$ cat config.mk
export PLATFORM = ihp-sg13g2
export DESIGN_NAME = mod_bit_framer
export DESIGN_NICKNAME = d
export VERILOG_FILES = /design/src/rtl/mod_bit_framer.sv
export SDC_FILE = /design/constraint.sdc
export NUM_CORES = 1
export LEC_CHECK = 0
export BUFFER_PORTS_ARGS = -buffer_cell sg13g2_buf_2
export CORE_MARGIN = 25
export CORE_UTILIZATION = 40
export DETAILED_ROUTE_END_ITERATION = 16
export RECOVER_POWER = 100
export SETUP_SLACK_MARGIN = 0.05
export SLEW_MARGIN = 10
export SYNTH_ARGS = -nofsm -noshare
export SYNTH_HDL_FRONTEND = slang
export SYNTH_SLANG_ARGS = --single-unit
$ cat constraint.sdc
create_clock -name i_clk -period 2.15 [get_ports i_clk]
set_input_delay 0.1075 -clock i_clk [delete_from_list [all_inputs] [get_ports i_clk]]
set_output_delay 0.1075 -clock i_clk [all_outputs]
set_load 0.1 [all_outputs]
$ cat src/rtl/mod_bit_framer.sv
// rtl/mod_bit_framer.sv - byte stream to 8-cycle framed serial bits for digital_modulator
// Optional MOD_FRAMER_PRBS_EN: padded frames carry PRBS-9 bits instead of zeros.
module mod_bit_framer #(
    parameter int BURST_FRAMES = 10,
    parameter int GAP_CYCLES   = 20
) (
    input  logic       i_clk,
    input  logic       i_rst,
    input  logic       i_go,
    input  logic [1:0] i_mod,
    input  logic       i_byte_vld,
    input  logic [7:0] i_byte,
    output logic       o_byte_rdy,
    output logic       o_en,
    output logic       o_data_vld,
    output logic       o_data,
    output logic [1:0] o_mod,
    output logic       o_underrun
);

    typedef enum logic [1:0] {S_IDLE, S_BURST, S_GAP} state_t;

    localparam logic [15:0] LAST_FRAME = 16'(BURST_FRAMES - 1);
    localparam logic [15:0] LAST_GAP   = 16'(GAP_CYCLES - 1);

    function automatic logic [4:0] bits_per_frame(input logic [1:0] m);
        case (m)
            2'd0:    return 5'd1;
            2'd1:    return 5'd2;
            2'd2:    return 5'd4;
            default: return 5'd6;
        endcase
    endfunction

    state_t      r_state;
    logic [15:0] r_buf;
    logic [4:0]  r_cnt;
    logic [2:0]  r_fcnt;
    logic [15:0] r_frame;
    logic [15:0] r_gcnt;
    logic        r_pad;

    logic [4:0]  w_n_req;
    logic [4:0]  w_n_cur;
    logic        w_start;
    logic        w_last_cyc;
    logic        w_last_frame;
    logic        w_new_frame;
    logic        w_fill;
    logic        w_mid_bit;
    logic        w_pop;
    logic        w_acc;
    logic [15:0] w_shift;
    logic [4:0]  w_cnt_rem;
    logic [15:0] w_buf_next;
    logic [4:0]  w_cnt_next;
    logic        w_pad_bit;

    assign o_byte_rdy   = (r_cnt <= 5'd8);
    assign w_n_req      = bits_per_frame(i_mod);
    assign w_n_cur      = bits_per_frame(o_mod);
    assign w_start      = (r_state == S_IDLE) && i_go && (r_cnt >= w_n_req);
    assign w_last_cyc   = (r_fcnt == 3'd7);
    assign w_last_frame = (r_frame == LAST_FRAME);
    assign w_new_frame  = (r_state == S_BURST) && w_last_cyc && !w_last_frame;
    assign w_fill       = (r_cnt >= w_n_cur);
    assign w_mid_bit    = (r_state == S_BURST) && !w_last_cyc && (({2'b00, r_fcnt} + 5'd1) < w_n_cur);

    // Outputs for cycle c+1 are computed at the edge ending cycle c, so a pop here feeds o_data next cycle.
    assign w_pop        = w_start || (w_new_frame && w_fill) || (w_mid_bit && !r_pad);
    assign w_acc        = i_byte_vld && o_byte_rdy;
    assign w_shift      = w_pop ? {r_buf[14:0], 1'b0} : r_buf;
    assign w_cnt_rem    = r_cnt - {4'd0, w_pop};
    assign w_buf_next   = w_acc ? (w_shift | ({i_byte, 8'h00} >> w_cnt_rem)) : w_shift;
    assign w_cnt_next   = w_acc ? (w_cnt_rem + 5'd8) : w_cnt_rem;

`ifdef MOD_FRAMER_PRBS_EN
    logic [8:0] r_prbs;
    logic       w_pad_emit;

    assign w_pad_emit = (w_new_frame && !w_fill) || (w_mid_bit && r_pad);
    assign w_pad_bit  = r_prbs[8];

    always_ff @(posedge i_clk or posedge i_rst) begin
        if (i_rst) begin
            r_prbs <= 9'h1FF;
        end else if (w_pad_emit) begin
            r_prbs <= {r_prbs[7:0], r_prbs[8] ^ r_prbs[4]};
        end
    end
`else
    assign w_pad_bit = 1'b0;
`endif

    always_ff @(posedge i_clk or posedge i_rst) begin
        if (i_rst) begin
            r_state    <= S_IDLE;
            r_buf      <= 16'h0000;
            r_cnt      <= 5'd0;
            r_fcnt     <= 3'd0;
            r_frame    <= 16'd0;
            r_gcnt     <= 16'd0;
            r_pad      <= 1'b0;
            o_en       <= 1'b0;
            o_data_vld <= 1'b0;
            o_data     <= 1'b0;
            o_mod      <= 2'd0;
            o_underrun <= 1'b0;
        end else begin
            r_buf      <= w_buf_next;
            r_cnt      <= w_cnt_next;
            o_underrun <= 1'b0;
            case (r_state)
                S_IDLE: begin
                    if (w_start) begin
                        r_state    <= S_BURST;
                        o_mod      <= i_mod;
                        o_en       <= 1'b1;
                        o_data_vld <= 1'b1;
                        o_data     <= r_buf[15];
                        r_fcnt     <= 3'd0;
                        r_frame    <= 16'd0;
                        r_pad      <= 1'b0;
                    end
                end
                S_BURST: begin
                    if (w_last_cyc) begin
                        if (w_last_frame) begin
                            r_state    <= S_GAP;
                            o_en       <= 1'b0;
                            o_data_vld <= 1'b0;
                            r_gcnt     <= 16'd0;
                        end else begin
                            // Pad-or-data is fixed here for the whole frame.
                            r_fcnt     <= 3'd0;
                            r_frame    <= r_frame + 16'd1;
                            r_pad      <= !w_fill;
                            o_underrun <= !w_fill;
                            o_data_vld <= 1'b1;
                            o_data     <= w_fill ? r_buf[15] : w_pad_bit;
                        end
                    end else begin
                        r_fcnt <= r_fcnt + 3'd1;
                        if (w_mid_bit) begin
                            o_data_vld <= 1'b1;
                            o_data     <= r_pad ? w_pad_bit : r_buf[15];
                        end else begin
                            o_data_vld <= 1'b0;
                        end
                    end
                end
                S_GAP: begin
                    if (r_gcnt == LAST_GAP) begin
                        r_state <= S_IDLE;
                    end else begin
                        r_gcnt <= r_gcnt + 16'd1;
                    end
                end
                default: r_state <= S_IDLE;
            endcase
        end
    end

endmodule

$ cat ihp-sg13g2_excerpts/config.mk
# Excerpt of ihp-sg13g2/config.mk
# A value set with ?= is a default, which the design's own settings replace.
export DONT_USE_CELLS += \
sg13g2_lgcp_1 \
sg13g2_sighold \
sg13g2_slgcp_1 \
sg13g2_dfrbp_2
export CORE_MARGIN ?= 17.5
export PLACE_DENSITY ?= 0.65
export MIN_ROUTING_LAYER    ?= Metal2
export MAX_ROUTING_LAYER    ?= Metal5
$ cat ihp-sg13g2_excerpts/tech.lef
# Excerpt of ihp-sg13g2/lef/sg13g2_tech.lef
LAYER Metal1
  TYPE ROUTING ;
  DIRECTION HORIZONTAL ;
  PITCH 0.42 ;
  WIDTH 0.16 ;
END Metal1
LAYER Metal2
  TYPE ROUTING ;
  DIRECTION VERTICAL ;
  PITCH 0.48 ;
  WIDTH 0.20 ;
END Metal2
LAYER Metal3
  TYPE ROUTING ;
  DIRECTION HORIZONTAL ;
  PITCH 0.42 ;
  WIDTH 0.20 ;
END Metal3
LAYER Metal4
  TYPE ROUTING ;
  DIRECTION VERTICAL ;
  PITCH 0.48 ;
  WIDTH 0.20 ;
END Metal4
LAYER Metal5
  TYPE ROUTING ;
  DIRECTION HORIZONTAL ;
  PITCH 0.42 ;
  WIDTH 0.20 ;
END Metal5
# Excerpt of ihp-sg13g2/lef/sg13g2_stdcell.lef
SITE CoreSite
  CLASS CORE ;
  SIZE 0.48 BY 3.78 ;
END CoreSite
$ cat ihp-sg13g2_excerpts/setRC.tcl
# Excerpt of ihp-sg13g2/setRC.tcl
# Resistance in kohm and capacitance in pF, per um of wire. Final timing uses extracted values instead.
set_layer_rc -layer Metal2 -resistance 2.53519E-03 -capacitance 1.69121E-04
set_layer_rc -layer Metal3 -resistance 1.54329E-03 -capacitance 1.82832E-04
set_layer_rc -layer Metal4 -resistance 6.31424E-04 -capacitance 1.66454E-04
set_layer_rc -layer Metal5 -resistance 6.84051E-04 -capacitance 8.57431E-05
set_wire_rc -signal -resistance 2.07259E-03 -capacitance 1.73072E-04
set_wire_rc -clock -resistance 2.48603E-03 -capacitance 1.44812E-04
$ cat ihp-sg13g2_excerpts/cells.lib
/* An excerpt, not the whole library; the values are those that the flow read. Cells: for some kinds
   of gate, the type with the most instances after synthesis of run 1. Some cells of the worst setup
   path after synthesis of run 1 are included. Some of that path's arcs have their delay table, in
   full. Of an arc's conditions, only those that set its delay on the path are kept. Other cells,
   attributes and tables are omitted. */
/* ihp-sg13g2/lib/sg13g2_stdcell_typ_1p20V_25C.lib */
library (sg13g2_stdcell_typ_1p20V_25C) {
  delay_model : table_lookup;
  capacitive_load_unit (1,pf);
  leakage_power_unit : "1pW";
  time_unit : "1ns";
  voltage_unit : "1V";
  nom_temperature : 25;
  nom_voltage : 1.2;
  operating_conditions (sg13g2_stdcell_typ_1p20V_25C) {
    process : 1;
    temperature : 25;
    voltage : 1.2;
  }
  lu_table_template (TIMING_DELAY_7x7ds1) {
    variable_1 : input_net_transition;
    variable_2 : total_output_net_capacitance;
  }
  cell (sg13g2_a21o_1) {
    area : 12.7008;
    pin (X) {
      direction : "output";
      function : "((A1*A2)+B1)";
      timing () {
        related_pin : "A2";
        timing_sense : positive_unate;
        timing_type : combinational;
        when : "!B1";
        cell_rise (TIMING_DELAY_7x7ds1) {
          index_1 ("0.0186, 0.0966, 0.174, 0.3294, 0.6408, 1.263, 2.5074");
          index_2 ("0.001, 0.0234, 0.039, 0.0648, 0.108, 0.18, 0.3");
          values ( \
            "0.0846909, 0.155278, 0.199183, 0.271057, 0.390935, 0.59023, 0.922085", \
            "0.117911, 0.188922, 0.232824, 0.304773, 0.424575, 0.62442, 0.95584", \
            "0.142171, 0.214277, 0.258252, 0.330322, 0.450171, 0.649512, 0.981379", \
            "0.17877, 0.252846, 0.296815, 0.3688, 0.488619, 0.687889, 1.01985", \
            "0.232075, 0.311295, 0.355585, 0.427341, 0.546953, 0.74658, 1.07855", \
            "0.304253, 0.394796, 0.439326, 0.510855, 0.629981, 0.829792, 1.16153", \
            "0.400099, 0.509819, 0.556676, 0.629451, 0.749362, 0.949057, 1.28164" \
          );
        }
      }
    }
    pin (A1) {
      direction : "input";
      capacitance : 0.00271758;
    }
    pin (A2) {
      direction : "input";
      capacitance : 0.00280734;
    }
    pin (B1) {
      direction : "input";
      capacitance : 0.00263163;
    }
  }
  cell (sg13g2_buf_4) {
    area : 14.5152;
    pin (X) {
      direction : "output";
      function : "A";
      timing () {
        related_pin : "A";
        timing_sense : positive_unate;
        timing_type : combinational;
        cell_rise (TIMING_DELAY_7x7ds1) {
          index_1 ("0.0186, 0.0966, 0.174, 0.3294, 0.6408, 1.263, 2.5074");
          index_2 ("0.001, 0.0936, 0.156, 0.2592, 0.432, 0.72, 1.2");
          values ( \
            "0.0708627, 0.146472, 0.190494, 0.262318, 0.382614, 0.582578, 0.915767", \
            "0.112562, 0.189354, 0.233147, 0.305124, 0.425221, 0.625319, 0.958699", \
            "0.142069, 0.221334, 0.264958, 0.336668, 0.456993, 0.657009, 0.989728", \
            "0.186016, 0.270647, 0.313167, 0.384914, 0.504516, 0.704125, 1.03711", \
            "0.250398, 0.343617, 0.387176, 0.458528, 0.576566, 0.774763, 1.10751", \
            "0.343592, 0.452729, 0.497676, 0.567669, 0.685707, 0.882699, 1.21466", \
            "0.476174, 0.609273, 0.659483, 0.731131, 0.84833, 1.04444, 1.3752" \
          );
        }
      }
    }
    pin (A) {
      direction : "input";
      capacitance : 0.00370215;
    }
  }
  cell (sg13g2_dfrbpq_1) {
    area : 48.9888;
    cell_leakage_power : 510.516;
    pin (Q) {
      direction : "output";
      function : "IQ";
    }
    pin (CLK) {
      direction : "input";
      capacitance : 0.00276968;
    }
    pin (D) {
      direction : "input";
      capacitance : 0.00141962;
    }
    pin (RESET_B) {
      direction : "input";
      capacitance : 0.00508666;
    }
    ff (IQ,IQN) {
      clear : "RESET_B'";
      clocked_on : "CLK";
      next_state : "D";
    }
  }
  cell (sg13g2_mux2_1) {
    area : 18.144;
    cell_leakage_power : 246.339;
    pin (X) {
      direction : "output";
      function : "(!S*A0)+(S*A1)";
      timing () {
        related_pin : "S";
        timing_sense : negative_unate;
        timing_type : combinational;
        when : "(A0 * !A1)";
        cell_fall (TIMING_DELAY_7x7ds1) {
          index_1 ("0.0186, 0.0966, 0.174, 0.3294, 0.6408, 1.263, 2.5074");
          index_2 ("0.001, 0.0234, 0.039, 0.0648, 0.108, 0.18, 0.3");
          values ( \
            "0.138607, 0.204684, 0.240811, 0.299048, 0.395457, 0.555442, 0.821987", \
            "0.171992, 0.237997, 0.274246, 0.332492, 0.428918, 0.58914, 0.855724", \
            "0.193266, 0.259153, 0.295551, 0.353757, 0.450214, 0.610351, 0.876965", \
            "0.223782, 0.289763, 0.326061, 0.384371, 0.480781, 0.640974, 0.90745", \
            "0.268417, 0.334422, 0.370815, 0.429111, 0.525507, 0.685743, 0.952196", \
            "0.330238, 0.396961, 0.433315, 0.491585, 0.588106, 0.748273, 1.01484", \
            "0.412935, 0.481315, 0.517845, 0.576458, 0.672935, 0.833431, 1.0999" \
          );
        }
      }
    }
    pin (A0) {
      direction : "input";
      capacitance : 0.00278055;
    }
    pin (A1) {
      direction : "input";
      capacitance : 0.00288461;
    }
    pin (S) {
      direction : "input";
      capacitance : 0.00505031;
    }
  }
  cell (sg13g2_nand2_1) {
    area : 7.2576;
    cell_leakage_power : 81.2456;
    pin (Y) {
      direction : "output";
      function : "!(A*B)";
    }
    pin (A) {
      direction : "input";
      capacitance : 0.00288593;
    }
    pin (B) {
      direction : "input";
      capacitance : 0.00297812;
    }
  }
  cell (sg13g2_nor2_1) {
    area : 7.2576;
    cell_leakage_power : 82.9235;
    pin (Y) {
      direction : "output";
      function : "!(A+B)";
    }
    pin (A) {
      direction : "input";
      capacitance : 0.00304068;
    }
    pin (B) {
      direction : "input";
      capacitance : 0.00291906;
    }
  }
  cell (sg13g2_o21ai_1) {
    area : 9.072;
    cell_leakage_power : 126.64;
    pin (Y) {
      direction : "output";
      function : "!((A1+A2)*B1)";
    }
    pin (A1) {
      direction : "input";
      capacitance : 0.00337155;
    }
    pin (A2) {
      direction : "input";
      capacitance : 0.0033406;
    }
    pin (B1) {
      direction : "input";
      capacitance : 0.00320963;
    }
  }
}
# The excerpt's cells in the synthesized netlist of run 1
# synth_cell_usage
cell_type,count,total_area_um2
dfrbpq_1,65,3184.3
o21ai_1,56,508.0
nor2_1,53,384.7
mux2_1,42,762.0
nand2_1,36,261.3
a21o_1,17,215.9
buf_4,3,43.5
other types (31),222,2325.9
all cells,494,7685.6

# Cell delays on the worst setup path before layout of run 1
# OpenSTA, ideal clock, no wires.
# synth_launch
path_type,register -> register
launch_clk_at_ns,0.0000
# synth_path_arcs
cell_type,pins,edges,input_slew_ns,load_cap_pF,cell_delay_ns,out_arrival_ns
dfrbpq_1,CLK -> Q,rise -> rise,0.0000,0.1136,0.4628,0.4628
nand2b_1,B -> Y,rise -> fall,0.4649,0.0030,0.1209,0.5836
a21oi_1,A2 -> Y,fall -> rise,0.0833,0.0035,0.0932,0.6769
o21ai_1,A1 -> Y,rise -> fall,0.0644,0.0090,0.0976,0.7744
a221oi_1,A2 -> Y,fall -> rise,0.0750,0.0039,0.1661,0.9406
buf_4,A -> X,rise -> rise,0.1192,0.0364,0.1508,1.0914
buf_8,A -> X,rise -> rise,0.0561,0.0510,0.0937,1.1851
mux2_1,S -> X,rise -> fall,0.0400,0.0028,0.1532,1.3383
mux2_1,A1 -> X,fall -> fall,0.0355,0.0083,0.1284,1.4666
a21o_1,B1 -> X,fall -> fall,0.0504,0.0029,0.1090,1.5756
a221oi_1,B1 -> Y,fall -> rise,0.0277,0.0028,0.1152,1.6908
a21o_1,A2 -> X,rise -> rise,0.1064,0.0014,0.1223,1.8131
# synth_capture
arrival_time_ns,1.8131
required_ns,2.0332
setup_slack_ns,0.2201

==> run summary, run 1 <==
The flow ran to the end, but the final reports show violations. The final reports fail on fanout limit. The number of hold violations in the final report was 0; the wire length of the first global-routing pass was 22900 um. CTS root buffer: sg13g2_buf_4.

The top fanout value on the critical path works out to 8. The setup path with the least slack is of type flop to flop. Die area: 0.0356 sq mm. The final layout contains routed wiring with a total length of 13900 um. For the worst setup path, the data arrival time is 2.20 ns.

The effective utilization at floorplan is 0.410, and the total number of H-tree levels is 4. Prior to clock tree synthesis, the placed netlist has a worst setup slack of 0.125 ns. The fraction of final layout cells sized beyond drive strength 1 works out to 0.0931.

Leaving out fill and tap cells, the most frequent cells in the layout are sg13g2_dfrbpq_1 (59), sg13g2_o21ai_1 (56), sg13g2_nor2_1 (52), sg13g2_buf_1 (52), sg13g2_inv_1 (44). The residual DRC count was 0. The number of synthesis warnings is 1, and the peak supply drop is 21900 uV. The most critical setup path has its startpoint at r_frame[12]$_DFFE_PP0P_. For the number of antenna violations at the first check in global routing, the log shows 0. After clock tree synthesis, the clock-pin slew on the worst setup and hold paths is 0.03 ns. The highest routing layer actually used is Metal4.

The net count of the finished layout is 570. The final RePlAce weighted congestion is 0.477, and the clock sink total is 65. Summed over all failing endpoints, the final setup total negative slack is 0 ns. The die is 189 um wide. The logs give 527 for the cell count after placement and 505 MHz for the achievable frequency.

For this run, the detailed router's first-pass iteration total came to 4. In this run the remaining antenna-violating nets after routing total 0. The register-to-register setup slack was 0.17 ns. Port buffering added 20 buffers. The logs give 10600 um for the sum of net half-perimeters after detailed placement and 0 for the overall overflow remaining after global route. The number of global-route vias before repair was 3748; the distinct cell type count of the synthesized netlist was 38. The synthesized-area fraction occupied by ao, oa, aoi and oai cells is 0.149.

The total area inside the core boundary comes to 0.0187 sq mm. The synthesized design contains 65 register bits. The detail-routed via count per cell is 6.47, and the share of cell area taken by muxes after synthesis is 0.104. The logs give 0.0539 for the overall routing resource usage and 17 for the number of buffers inserted during clock tree synthesis. At the pin with the least slew margin, the transition time is 0.439 ns. The detailed router put a total of 7510 um of wire on Metal2. Row generation in the floorplan step produced 36 rows.

Between clock sinks in the finished design, the worst skew comes to 0.00523 ns. The logs give 21 for the I/O pin total and 5980 um for the amount of wire on Metal3 after detailed routing. TritonCTS built the clock tree.

The post-synthesis share of cell area spent on and, or, nand and nor gates is 0.226. The startpoint identified for the worst register-to-register timing path is r_frame[12]$_DFFE_PP0P_. The largest family of logic cells by synthesized area was simple AND/OR/NAND/NOR gates. The run gives 0 as the total of max-cap violations. The number of nets in the synthesized netlist is 508. The number of antenna diodes in the final layout is 0. The tools report the max-fanout violation count as 1.

The count of pins over their slew limit was 0; the area growth from synthesis to layout was 9.28%. The tools report the part of the Yosys area used for sequential elements as 0.414. In this run, the number of DRC markers left after iteration 0 of detailed routing was 348. Entering global routing, the biggest net connects 17 pins. Dividing total power by cell area gives a power density of 616 mW/mm^2. The placed instances occupy a cell area of 0.00783 sq mm.

The path depth of the worst reg2reg path is 11. Detailed routing inserted a total of 3680 vias. The synthesized netlist occupies a cell area of 0.00769 sq mm. STA classifies the critical path endpoint as a flop.

Dividing the detail-routed wire length by the instance count gives 24.5 um. The xor/xnor share of the synthesized area was 0.0397; the average size of a mapped cell was 15.6 sq um. The most frequent standard cell in the layout excluding fill and tap cells was sg13g2_dfrbpq_1. The final period demand of the worst path is 1.98 ns.

Path class of the lowest-slack min-delay path: primary input to flop. Kind of start point of the critical path: a flop. The run gives 1156 as the total of fill cells in the finished design.

The worst slew slack as a fraction of its limit came out at 0.825. At the later pin of the worst-skew pair, clock insertion delay measures 0.33 ns. In the post-route analysis, the smallest setup slack over all paths is 0.171 ns. The worst register-to-register path ends at r_buf[6]$_DFF_PP0_.

The leakage power summed over all cells was 683 nW; the maximum buffer depth of the clock tree was 2. The logs give 494 for the number of standard cells after synthesis and 569 for the number of non-filler instances in the completed layout. The die extent in y came out at 189 um.

The number of failing setup endpoints in the final timing report was 0. Setup repair after global routing left no endpoint under its margin. For the worst setup path, the data required time is 2.37 ns.

The most critical setup path has its endpoint at r_buf[6]$_DFF_PP0_. Tap insertion was completed with 0 tapcells. The detailed-routed wire length on Metal4 came out at 429 um. For the total design power, the log shows 5.17 mW. The share of the cycle needed by the critical path after routing was 0.920. The finished cells cover 0.00840 sq mm.
==> power breakdown <==
| group | internal, mW | switching [mW] |
|---|---|---|
| clock network | 0.581 | 0.362 |
| logic | 0.905 | 1.07 |
| registers | 2.08 | 0.177 |
==> critical path, cell delays in order, from the launching register on <==
cell	delay (ns)
sg13g2_dfrbpq_1	0.21
sg13g2_or4_1	0.22
sg13g2_nor3_2	0.10
sg13g2_a21oi_2	0.10
sg13g2_a221oi_1	0.23
sg13g2_buf_8	0.14
sg13g2_buf_4	0.12
sg13g2_mux2_1	0.17
sg13g2_mux2_1	0.15
sg13g2_a21o_1	0.12
sg13g2_a221oi_1	0.18
sg13g2_a21o_1	0.15
==> layout make-up <==
cell class	instances	area, sq um	area share
multi-input combinational	371	3980	0.474
timing repair buffer	72	593	0.0706
clock buffer	17	392	0.0467
clock inverter	15	81.6	0.00972
sequential	65	3200	0.380
inverter	29	158	0.0188
==> repair_timing <==
action	in CTS	in global routing
endpoints found under the hold margin	2	0
setup endpoints to repair	0	16
hold buffers	2	0
gates resized for setup	0	12
setup buffers	0	8
==> logic make-up after synthesis <==
group | Yosys count
simple gates | 193
compound gates | 114
flops | 65
buf+inv | 58
mux | 43
xor+xnor | 21
==> Yosys cell counts (all sizes together) <==
cell | count | area share
or3 | 1 | 0.0017
a221oi | 6 | 0.011
and4 | 2 | 0.0038
or2 | 5 | 0.0059
xor2 | 10 | 0.019
mux4 | 1 | 0.0050
nand3b | 3 | 0.0050
mux2 | 42 | 0.099
nor3 | 18 | 0.024
and2 | 11 | 0.013
nand3 | 21 | 0.025
buf | 29 | 0.047
a22oi | 5 | 0.0071
and3 | 5 | 0.0083
inv | 29 | 0.021
xnor2 | 11 | 0.021
nand2b | 13 | 0.016
nor2 | 54 | 0.051
dfrbpq | 65 | 0.41
nand4 | 5 | 0.0071
nand2 | 37 | 0.035
nor2b | 7 | 0.0087
a21oi | 30 | 0.036
nor4 | 9 | 0.017
or4 | 2 | 0.0038
a21o | 17 | 0.028
o21ai | 56 | 0.066
==> registers in the layout (all words and copies together), names as in the netlist <==
| signal | flops |
|---|---|
| o_underrun | 1 |
| r_frame | 16 |
| o_mod | 2 |
| r_gcnt | 16 |
| o_en | 1 |
| r_pad | 1 |
| r_fcnt | 3 |
| r_buf | 16 |
| r_state | 2 |
| o_data_vld | 1 |
| o_data | 1 |
| r_cnt | 5 |
==> metrics by stage <==
stage / utilization / hold WS, ns
CTS: 0.445 / 0.0217
global route: 0.448 / 0.0198
finish: 0.448 / 0.0274
floorplan: - / 0.239
global placement: 0.418 / 0.297
detailed placement: 0.418 / 0.299
==> per-layer routing <==
metal   global-route usage  vias to the layer above
Metal5                   0                        -
Metal2               0.139                     1698
Metal3              0.0823                       81
Metal1                   -                     1901
Metal4                   0                        0
==> worst min-delay path by stage <==
stage	to	startpoint	depth (start not counted)	slack, ns
after floorplan	o_mod[1]$_DFFE_PP0P_	i_mod[1]	1	0.24
after global placement	r_buf[0]$_DFF_PP0_	r_buf[0]$_DFF_PP0_	2	0.30
after detailed placement	o_en$_DFFE_PP0P_	o_en$_DFFE_PP0P_	2	0.30
after CTS	r_cnt[4]$_DFF_PP0_	i_byte_vld	4	0.02
after global routing	r_cnt[4]$_DFF_PP0_	i_byte_vld	4	0.02
final	r_cnt[4]$_DFF_PP0_	i_byte_vld	4	0.03
Power figures use the tool's default switching activity.
==> run 2, diff against run 1 <==
--- a/config.mk
+++ b/config.mk
@@ -10,6 +10,7 @@
 export CORE_UTILIZATION = 40
 export DETAILED_ROUTE_END_ITERATION = 16
 export RECOVER_POWER = 100
+export REMOVE_ABC_BUFFERS = 1
 export SETUP_SLACK_MARGIN = 0.05
 export SLEW_MARGIN = 10
 export SYNTH_ARGS = -nofsm -noshare
==> constraint.sdc (replaced) <==
create_clock -name i_clk -period 2.15 [get_ports i_clk]
set_input_delay 0.43 -clock i_clk [delete_from_list [all_inputs] [get_ports i_clk]]
set_output_delay 0.43 -clock i_clk [all_outputs]
set_load 0.1 [all_outputs]
==> run 2 against run 1 <==
Hold slack better by 0.27 ns. Clock power is 0.7% lower. Fmax is 0.38% higher. The run still ends with fanout limit unresolved.
==> run summary, run 2 (synthesized netlist as in run 1, its figures left out) <==
Number of buffers inserted during clock tree synthesis: 17. Area growth from synthesis to layout: 9.16%. With fillers left out, the area of the finished cells amounts to 0.00839 sq mm.

The cell that appears most often on the critical path is sg13g2_a221oi_1. The logs give 0.0548 for the overall routing resource usage and 0 for the quantity of hold-fixing buffers added after cts. The tools report the count of vias placed by the detailed router as 3609.

The core region area was 0.0187 sq mm. The logs give 0 for the number of inserted diodes and 4 for the total number of H-tree levels. The longest individual stage delay on the worst path is 0.25 ns. Summed over all cells, the static leakage comes to 687 nW. The count of nets after finishing is 569.

The checks that failed: fanout limit. The clock sink total was 65; the die outline width was 189 um. The run gives 0 as the number of failing setup endpoints in the final timing report. The count of pins over their slew limit was 0; the number of cells on the critical path was 10.

Path depth of the worst reg2reg path: 10. STA classifies the critical path startpoint as a flop. The slowest cell on the critical path is sg13g2_a221oi_1. The sum of net half-perimeters after detailed placement came out at 10700 um. Most frequent standard cell in the layout excluding fill and tap cells: sg13g2_dfrbpq_1. The slack of the critical path is 0.179 ns. The sequential fraction of design power came out at 0.433. Setup repair after global routing could not meet its margin everywhere. The path class of the lowest-slack min-delay path was flop to flop. In the routed layout, each cell is associated on average with a via count of 6.35.

Summing internal, switching and leakage power gives 5.20 mW. The maximum buffer depth of the clock tree was 2; the top fanout value on the critical path was 5. The clock-pin slew on the worst setup and hold paths came out at 0.03 ns. The relative contribution of the clock network to total power is 0.180, and the number of DRC markers in iteration 0 is 212. The die is 189 um tall. Power density over the cells: 619 mW/mm^2. The kind of capture point of the worst setup path was a flop.

Along the worst hold path, the cell count comes to 2. The share of the cycle needed by the critical path after routing was 0.917; the residual DRC count was 0. For the number of non-filler instances in the completed layout, the log shows 568. Leaving out fill and tap cells, the most frequent cells in the layout are sg13g2_dfrbpq_1 (59), sg13g2_o21ai_1 (56), sg13g2_buf_1 (53). Data on the critical path is required at its endpoint by 2.36 ns. The tool flagged a number of max-cap violations equal to 0. For this design the total switching power over the nets is 1.62 mW.

Portion of total power attributed to combinational logic: 0.387. The wire length of the first global-routing pass is 23300 um. At the later pin of the worst-skew pair, clock insertion delay measures 0.33 ns. The die area was 0.0356 sq mm; the number of antenna violations at the first check in global routing was 0. The logs give 0.822 for the worst slew slack as a fraction of its limit and 0 for the overall overflow remaining after global route.

For the number of nets with antenna violations after routing, the log shows 0. Port buffering added 20 buffers. The fraction of final layout cells sized beyond drive strength 1 was 0.0951; the number of hold violations in the final report was 0.

The design internal power was 3.58 mW; the area of placed instances was 0.00783 sq mm. The pre-antenna-repair detailed-routing pass consisted of 4 iterations. The peak supply drop was 6140 uV.

The critical path is of the flop to flop type. The number of global-route vias before repair came out at 3706. I/O pin total: 21. TritonCTS built the clock tree.

The largest registers in the layout are r_buf: 16 flops, r_frame: 16 flops, r_gcnt: 16 flops. The critical path contains buffers and inverters numbering 2 combined. Slew at the pin with the worst max-slew slack: 0.447 ns. The max-fanout violation count is 1, and the tap cell instance count is 0.

The tools report the achievable frequency as 507 MHz. The tools report the largest net degree at the start of global routing as 17. The final setup TNS is 0 ns, and the switching power share of the total is 0.311. Walking the worst path, the cells encountered are or4_1 -> nor3_2 -> a21oi_2 -> a221oi_1 -> buf_8 -> buf_1 -> mux2_1 -> a221oi_1 -> a221oi_1 -> a21o_1. The tools report the final RePlAce weighted congestion as 0.469. The effective utilization at floorplan is 0.410. The flow ran to the end, but the final reports show violations. The tree is rooted in a sg13g2_buf_4.

Subtracting the final worst setup slack from the clock period gives 1.97 ns. The floorplan has 36 rows. Including well taps, the total number of placed cells is 527. For this block, the routed nets add up to 13800 um of wire. Timing analysis after detailed placement gives a worst setup slack of -0.0220 ns. Clock skew: 0.00582 ns. The final routed wire length divided by cell count was 24.4 um; the signal arrival time at the worst endpoint was 2.18 ns. On the critical path the largest part of the delay comes from compound AO/OA/AOI/OAI gates.
-- run 2: routing by layer --
metal	GRT usage	part of all wire	wire, um	vias up
Metal5	0	0	0	-
Metal4	0.000371	0.037	507	0
Metal3	0.0806	0.41	5740	74
Metal2	0.145	0.55	7590	1633
Metal1	-	-	-	1902
-- run 2: repair_timing --
action | in CTS | in global routing
setup buffers | 2 | 7
pin swaps | 2 | 9
gates resized for setup | 0 | 12
endpoints found under the setup margin | 1 | 15
-- run 2: per-stage QoR --
| stage | hold slack (ns) | utilization |
|---|---|---|
| after floorplan | 0.280 | - |
| after global placement | 0.281 | 0.418 |
| after detailed placement | 0.293 | 0.418 |
| after CTS | 0.289 | 0.444 |
| after global routing | 0.293 | 0.448 |
| final | 0.298 | 0.448 |
-- run 2: power groups by stage --
stage	logic, mW	registers (mW)	clock network [mW]
5_1_grt	2.20	2.28	1.02
2_1_floorplan	1.44	2.35	0
6_report	2.01	2.25	0.937
3_5_place_dp	1.93	2.26	0
3_3_place_gp	1.89	2.25	0
4_1_cts	1.95	2.24	0.963
-- run 2: layout make-up --
cell class                 instances  area, sq um
clock inverter                    15         81.6
multi-input combinational        371         3980
inverter                          29          160
clock buffer                      17          392
timing repair buffer              71          577
fill                            1143        10400
sequential                        65         3200
-- run 2: final timing paths --
path	from	end	slack, ns
worst max-delay path	r_frame[12]$_DFFE_PP0P_	r_buf[6]$_DFF_PP0_	0.18
worst min-delay path	o_data_vld$_DFFE_PP0P_	o_data_vld$_DFFE_PP0P_	0.30
worst max register to register	r_frame[12]$_DFFE_PP0P_	r_buf[6]$_DFF_PP0_	0.18
worst min register to register	o_data_vld$_DFFE_PP0P_	o_data_vld$_DFFE_PP0P_	0.30
max in group asynchronous	i_rst	r_cnt[3]$_DFF_PP0_	1.20
min in group asynchronous	i_rst	r_frame[0]$_DFFE_PP0P_	0.43
-- run 2: tightest hold or removal path, stage by stage, from the launching register on --
cell             delay [ns]
sg13g2_dfrbpq_1        0.18
sg13g2_nand2_1         0.04
sg13g2_nand2_1         0.05
==> run 3, diff against run 2 <==
--- a/config.mk
+++ b/config.mk
@@ -7,8 +7,9 @@
 export LEC_CHECK = 0
 export BUFFER_PORTS_ARGS = -buffer_cell sg13g2_buf_2
 export CORE_MARGIN = 25
-export CORE_UTILIZATION = 40
+export CORE_UTILIZATION = 56
 export DETAILED_ROUTE_END_ITERATION = 16
+export PLACE_DENSITY = 0.78
 export RECOVER_POWER = 100
 export REMOVE_ABC_BUFFERS = 1
 export SETUP_SLACK_MARGIN = 0.05
==> constraint.sdc (replaced) <==
create_clock -name i_clk -period 1.8 [get_ports i_clk]
set_input_delay 0.36 -clock i_clk [delete_from_list [all_inputs] [get_ports i_clk]]
set_output_delay 0.36 -clock i_clk [all_outputs]
set_load 0.1 [all_outputs]
==> run 3 against run 2 <==
The flow finishes with violations (fanout limit, setup timing). Sequential share of layout area decreased by 2.6 points. Sequential power increased by 17%. First-iteration DRC count rose by 6.1%. Via count grew 8.8%. Setup slack got worse by 0.26 ns. Core utilization is 23 points higher. Design area grew 6.9%. Wire length increased by 2.2%. Largest power group is now combinational logic.
==> run summary, run 3 (synthesized netlist as in run 1, its figures left out) <==
The flow ran to the end, but the final reports show violations. The final reports fail on fanout limit, setup timing. For this run, design rule violations remaining after detail routing come to 0. The detail-routed via count per cell came out at 6.29.

Setup repair after global routing could not meet its margin everywhere. The power density over the cells is 739 mW/mm^2. The root buffer cell chosen for the clock tree is sg13g2_buf_4. The area growth from synthesis to layout came out at 16.7%. STA classifies the critical path startpoint as a flop. After detailed routing, the Metal4 layer carries 958 um of wire. The tightest min-delay check is of the primary input to flop type.

Count of vias placed by the detailed router: 3927. Max-cap violations in this run came to 0. In the final routing, the length of wire on Metal2 measures 7440 um. The slack of the critical path is -0.0854 ns, and the clock-pin slew on the worst setup and hold paths is 0.03 ns.

The logs give 2 for the maximum buffer depth of the clock tree and 624 for the number of non-filler instances in the completed layout. The wire length of the first global-routing pass was 23000 um. The most frequent standard cell in the layout excluding fill and tap cells is sg13g2_buf_1. The final layout contains routed wiring with a total length of 14100 um.

Along the worst path, the maximum fanout reaches 8. The logs give 0 for the number of hold violations in the final report and 1 for the max-fanout violation count. The number of global-route vias before repair is 3783. The clock skew was 0.00407 ns; the worst slew slack as a fraction of its limit was 0.828.

The largest net degree at the start of global routing is 17. After legalization and detailed placement, the total HPWL measured 10800 um. The critical path in this run is classified as flop to flop. The I/O pin total is 21, and the cell depth of the worst min-delay path is 4. The tools report the number of DRC markers in iteration 0 as 225. Overall overflow remaining after global route: 0. The floorplan has 30 rows.

The floorplan step set the die height to 167 um. For the overall routing resource usage, the log shows 0.0697. Data on the critical path arrives at its endpoint at 2.10 ns. Summed over all nets, wire length on Metal3 after detailed routing comes to 5750 um. The tools report the final RePlAce weighted congestion as 0.486. The share of the cycle needed by the critical path after routing works out to 1.05. For the pin with the worst max-slew slack, the measured transition is 0.432 ns. The die area came out at 0.0279 sq mm. VDD sags by at most 7740 uV. The number of antenna violations at the first check in global routing is 0.

The clock drives 65 sinks. The kind of capture point of the worst setup path was a flop. The fraction of final layout cells sized beyond drive strength 1 is 0.111. Start of the worst register-to-register path: r_frame[13]$_DFFE_PP0P_. The tools report the cell count after placement as 574.

The endpoint identified for the worst register-to-register timing path is r_buf[8]$_DFF_PP0_. Based on the critical path, the design can be clocked at up to 530 MHz. At the worst endpoint, the required time is 2.02 ns. In the layout the commonest cells are sg13g2_buf_1 (99), sg13g2_dfrbpq_1 (65), sg13g2_o21ai_1 (56). The number of nets with antenna violations after routing was 0.

The total number of H-tree levels was 4. Dividing the detail-routed wire length by the instance count gives 22.7 um. For the leakage power summed over all cells, the log shows 320 nW. Worst slack after detailed placement: -0.122 ns. The worst hold path terminates at r_cnt[4]$_DFF_PP0_.

The count of pins over their slew limit is 0, and the core region area is 0.0132 sq mm. TritonCTS built the clock tree. The clock reaches the later pin of the worst-skew pair after 0.33 ns. Tap cell instance count: 0.

For the worst flop-to-flop path, the logic depth is 12. The floorplan step set the die width to 167 um. The net count of the finished layout is 625. The worst hold path begins at i_byte_vld. 0 antenna diodes ended up in the layout. The final period demand of the worst path came out at 1.89 ns.

The setup check on the worst reg-to-reg path leaves a slack of -0.09 ns. Clock tree synthesis inserted a total of 17 buffers. The first detailed-routing pass took 5 iterations. Effective utilization at floorplan: 0.581. The total of buffers placed on input and output ports was 20; the number of failing setup endpoints in the final timing report was 11. In the final layout, the registers with the most flip-flops are r_buf: 16 flops, r_frame: 16 flops, r_gcnt: 16 flops.
run 3: layer usage:
| metal | part of all wire | GRT usage | up-vias |
|---|---|---|---|
| Metal3 | 0.41 | 0.0983 | 142 |
| Metal2 | 0.53 | 0.186 | 1772 |
| Metal5 | 0 | 0 | - |
| Metal1 | - | - | 2013 |
| Metal4 | 0.068 | 0.00508 | 0 |
run 3: cell type report:
type | count | area (sq um)
clock buffer | 17 | 392
clock inverter | 15 | 81.6
sequential | 65 | 3180
multi-input combinational | 371 | 4040
timing repair buffer | 127 | 1110
inverter | 29 | 163
fill | 646 | 4250
run 3: critical path: stages (launching register included):
cell and delay [ns]:
sg13g2_dfrbpq_1 0.18, sg13g2_or4_1 0.22, sg13g2_nor3_2 0.13, sg13g2_a21oi_2 0.08
sg13g2_a221oi_1 0.21, sg13g2_buf_8 0.15, sg13g2_buf_1 0.08, sg13g2_nor2_2 0.04
sg13g2_xnor2_1 0.12, sg13g2_buf_2 0.14, sg13g2_mux2_1 0.16, sg13g2_mux2_1 0.12
sg13g2_a21o_1 0.12
run 3: what timing repair did:
item                                    4_1_cts  5_1_grt
cloned                                        0        0
setup buffers                                10       12
resized for setup                            15       12
hold buffers                                  0        0
pin swaps                                    14       15
endpoints found under the setup margin       16       21
run 3: per-stage QoR:
step	hold slack [ns]	util	total power [mW]	setup TNS [ns]	area (sq um)
after floorplan	0.280	-	4.52	-42.24	7330
after global placement	0.286	0.622	5.11	-0.407	8220
after detailed placement	0.280	0.622	5.20	-1.34	8220
after CTS	0.262	0.670	6.48	-0.0453	8860
after global routing	0.273	0.678	7.00	-2.11	8970
final	0.275	0.678	6.63	-0.412	8970
run 3: how the worst max path moves through the flow:
stage | startpoint | end | slack, ns | depth (start not counted)
final | r_frame[13]$_DFFE_PP0P_ | r_buf[8]$_DFF_PP0_ | -0.09 | 12
after global routing | r_frame[12]$_DFFE_PP0P_ | r_buf[8]$_DFF_PP0_ | -0.19 | 12
after CTS | r_frame[13]$_DFFE_PP0P_ | r_buf[3]$_DFF_PP0_ | -0.02 | 11
after detailed placement | i_mod[0] | r_buf[3]$_DFF_PP0_ | -0.12 | 12
after global placement | i_mod[0] | r_buf[3]$_DFF_PP0_ | -0.07 | 12
after floorplan | o_mod[0]$_DFFE_PP0P_ | r_buf[8]$_DFF_PP0_ | -2.33 | 9
run 3: where the power goes:
| group | switching [mW] | internal (mW) | total (mW) |
|---|---|---|---|
| combinational | 1.46 | 1.41 | 2.87 |
| sequential | 0.166 | 2.47 | 2.64 |
| clock | 0.423 | 0.694 | 1.12 |
| total | 2.05 | 4.58 | 6.63 |
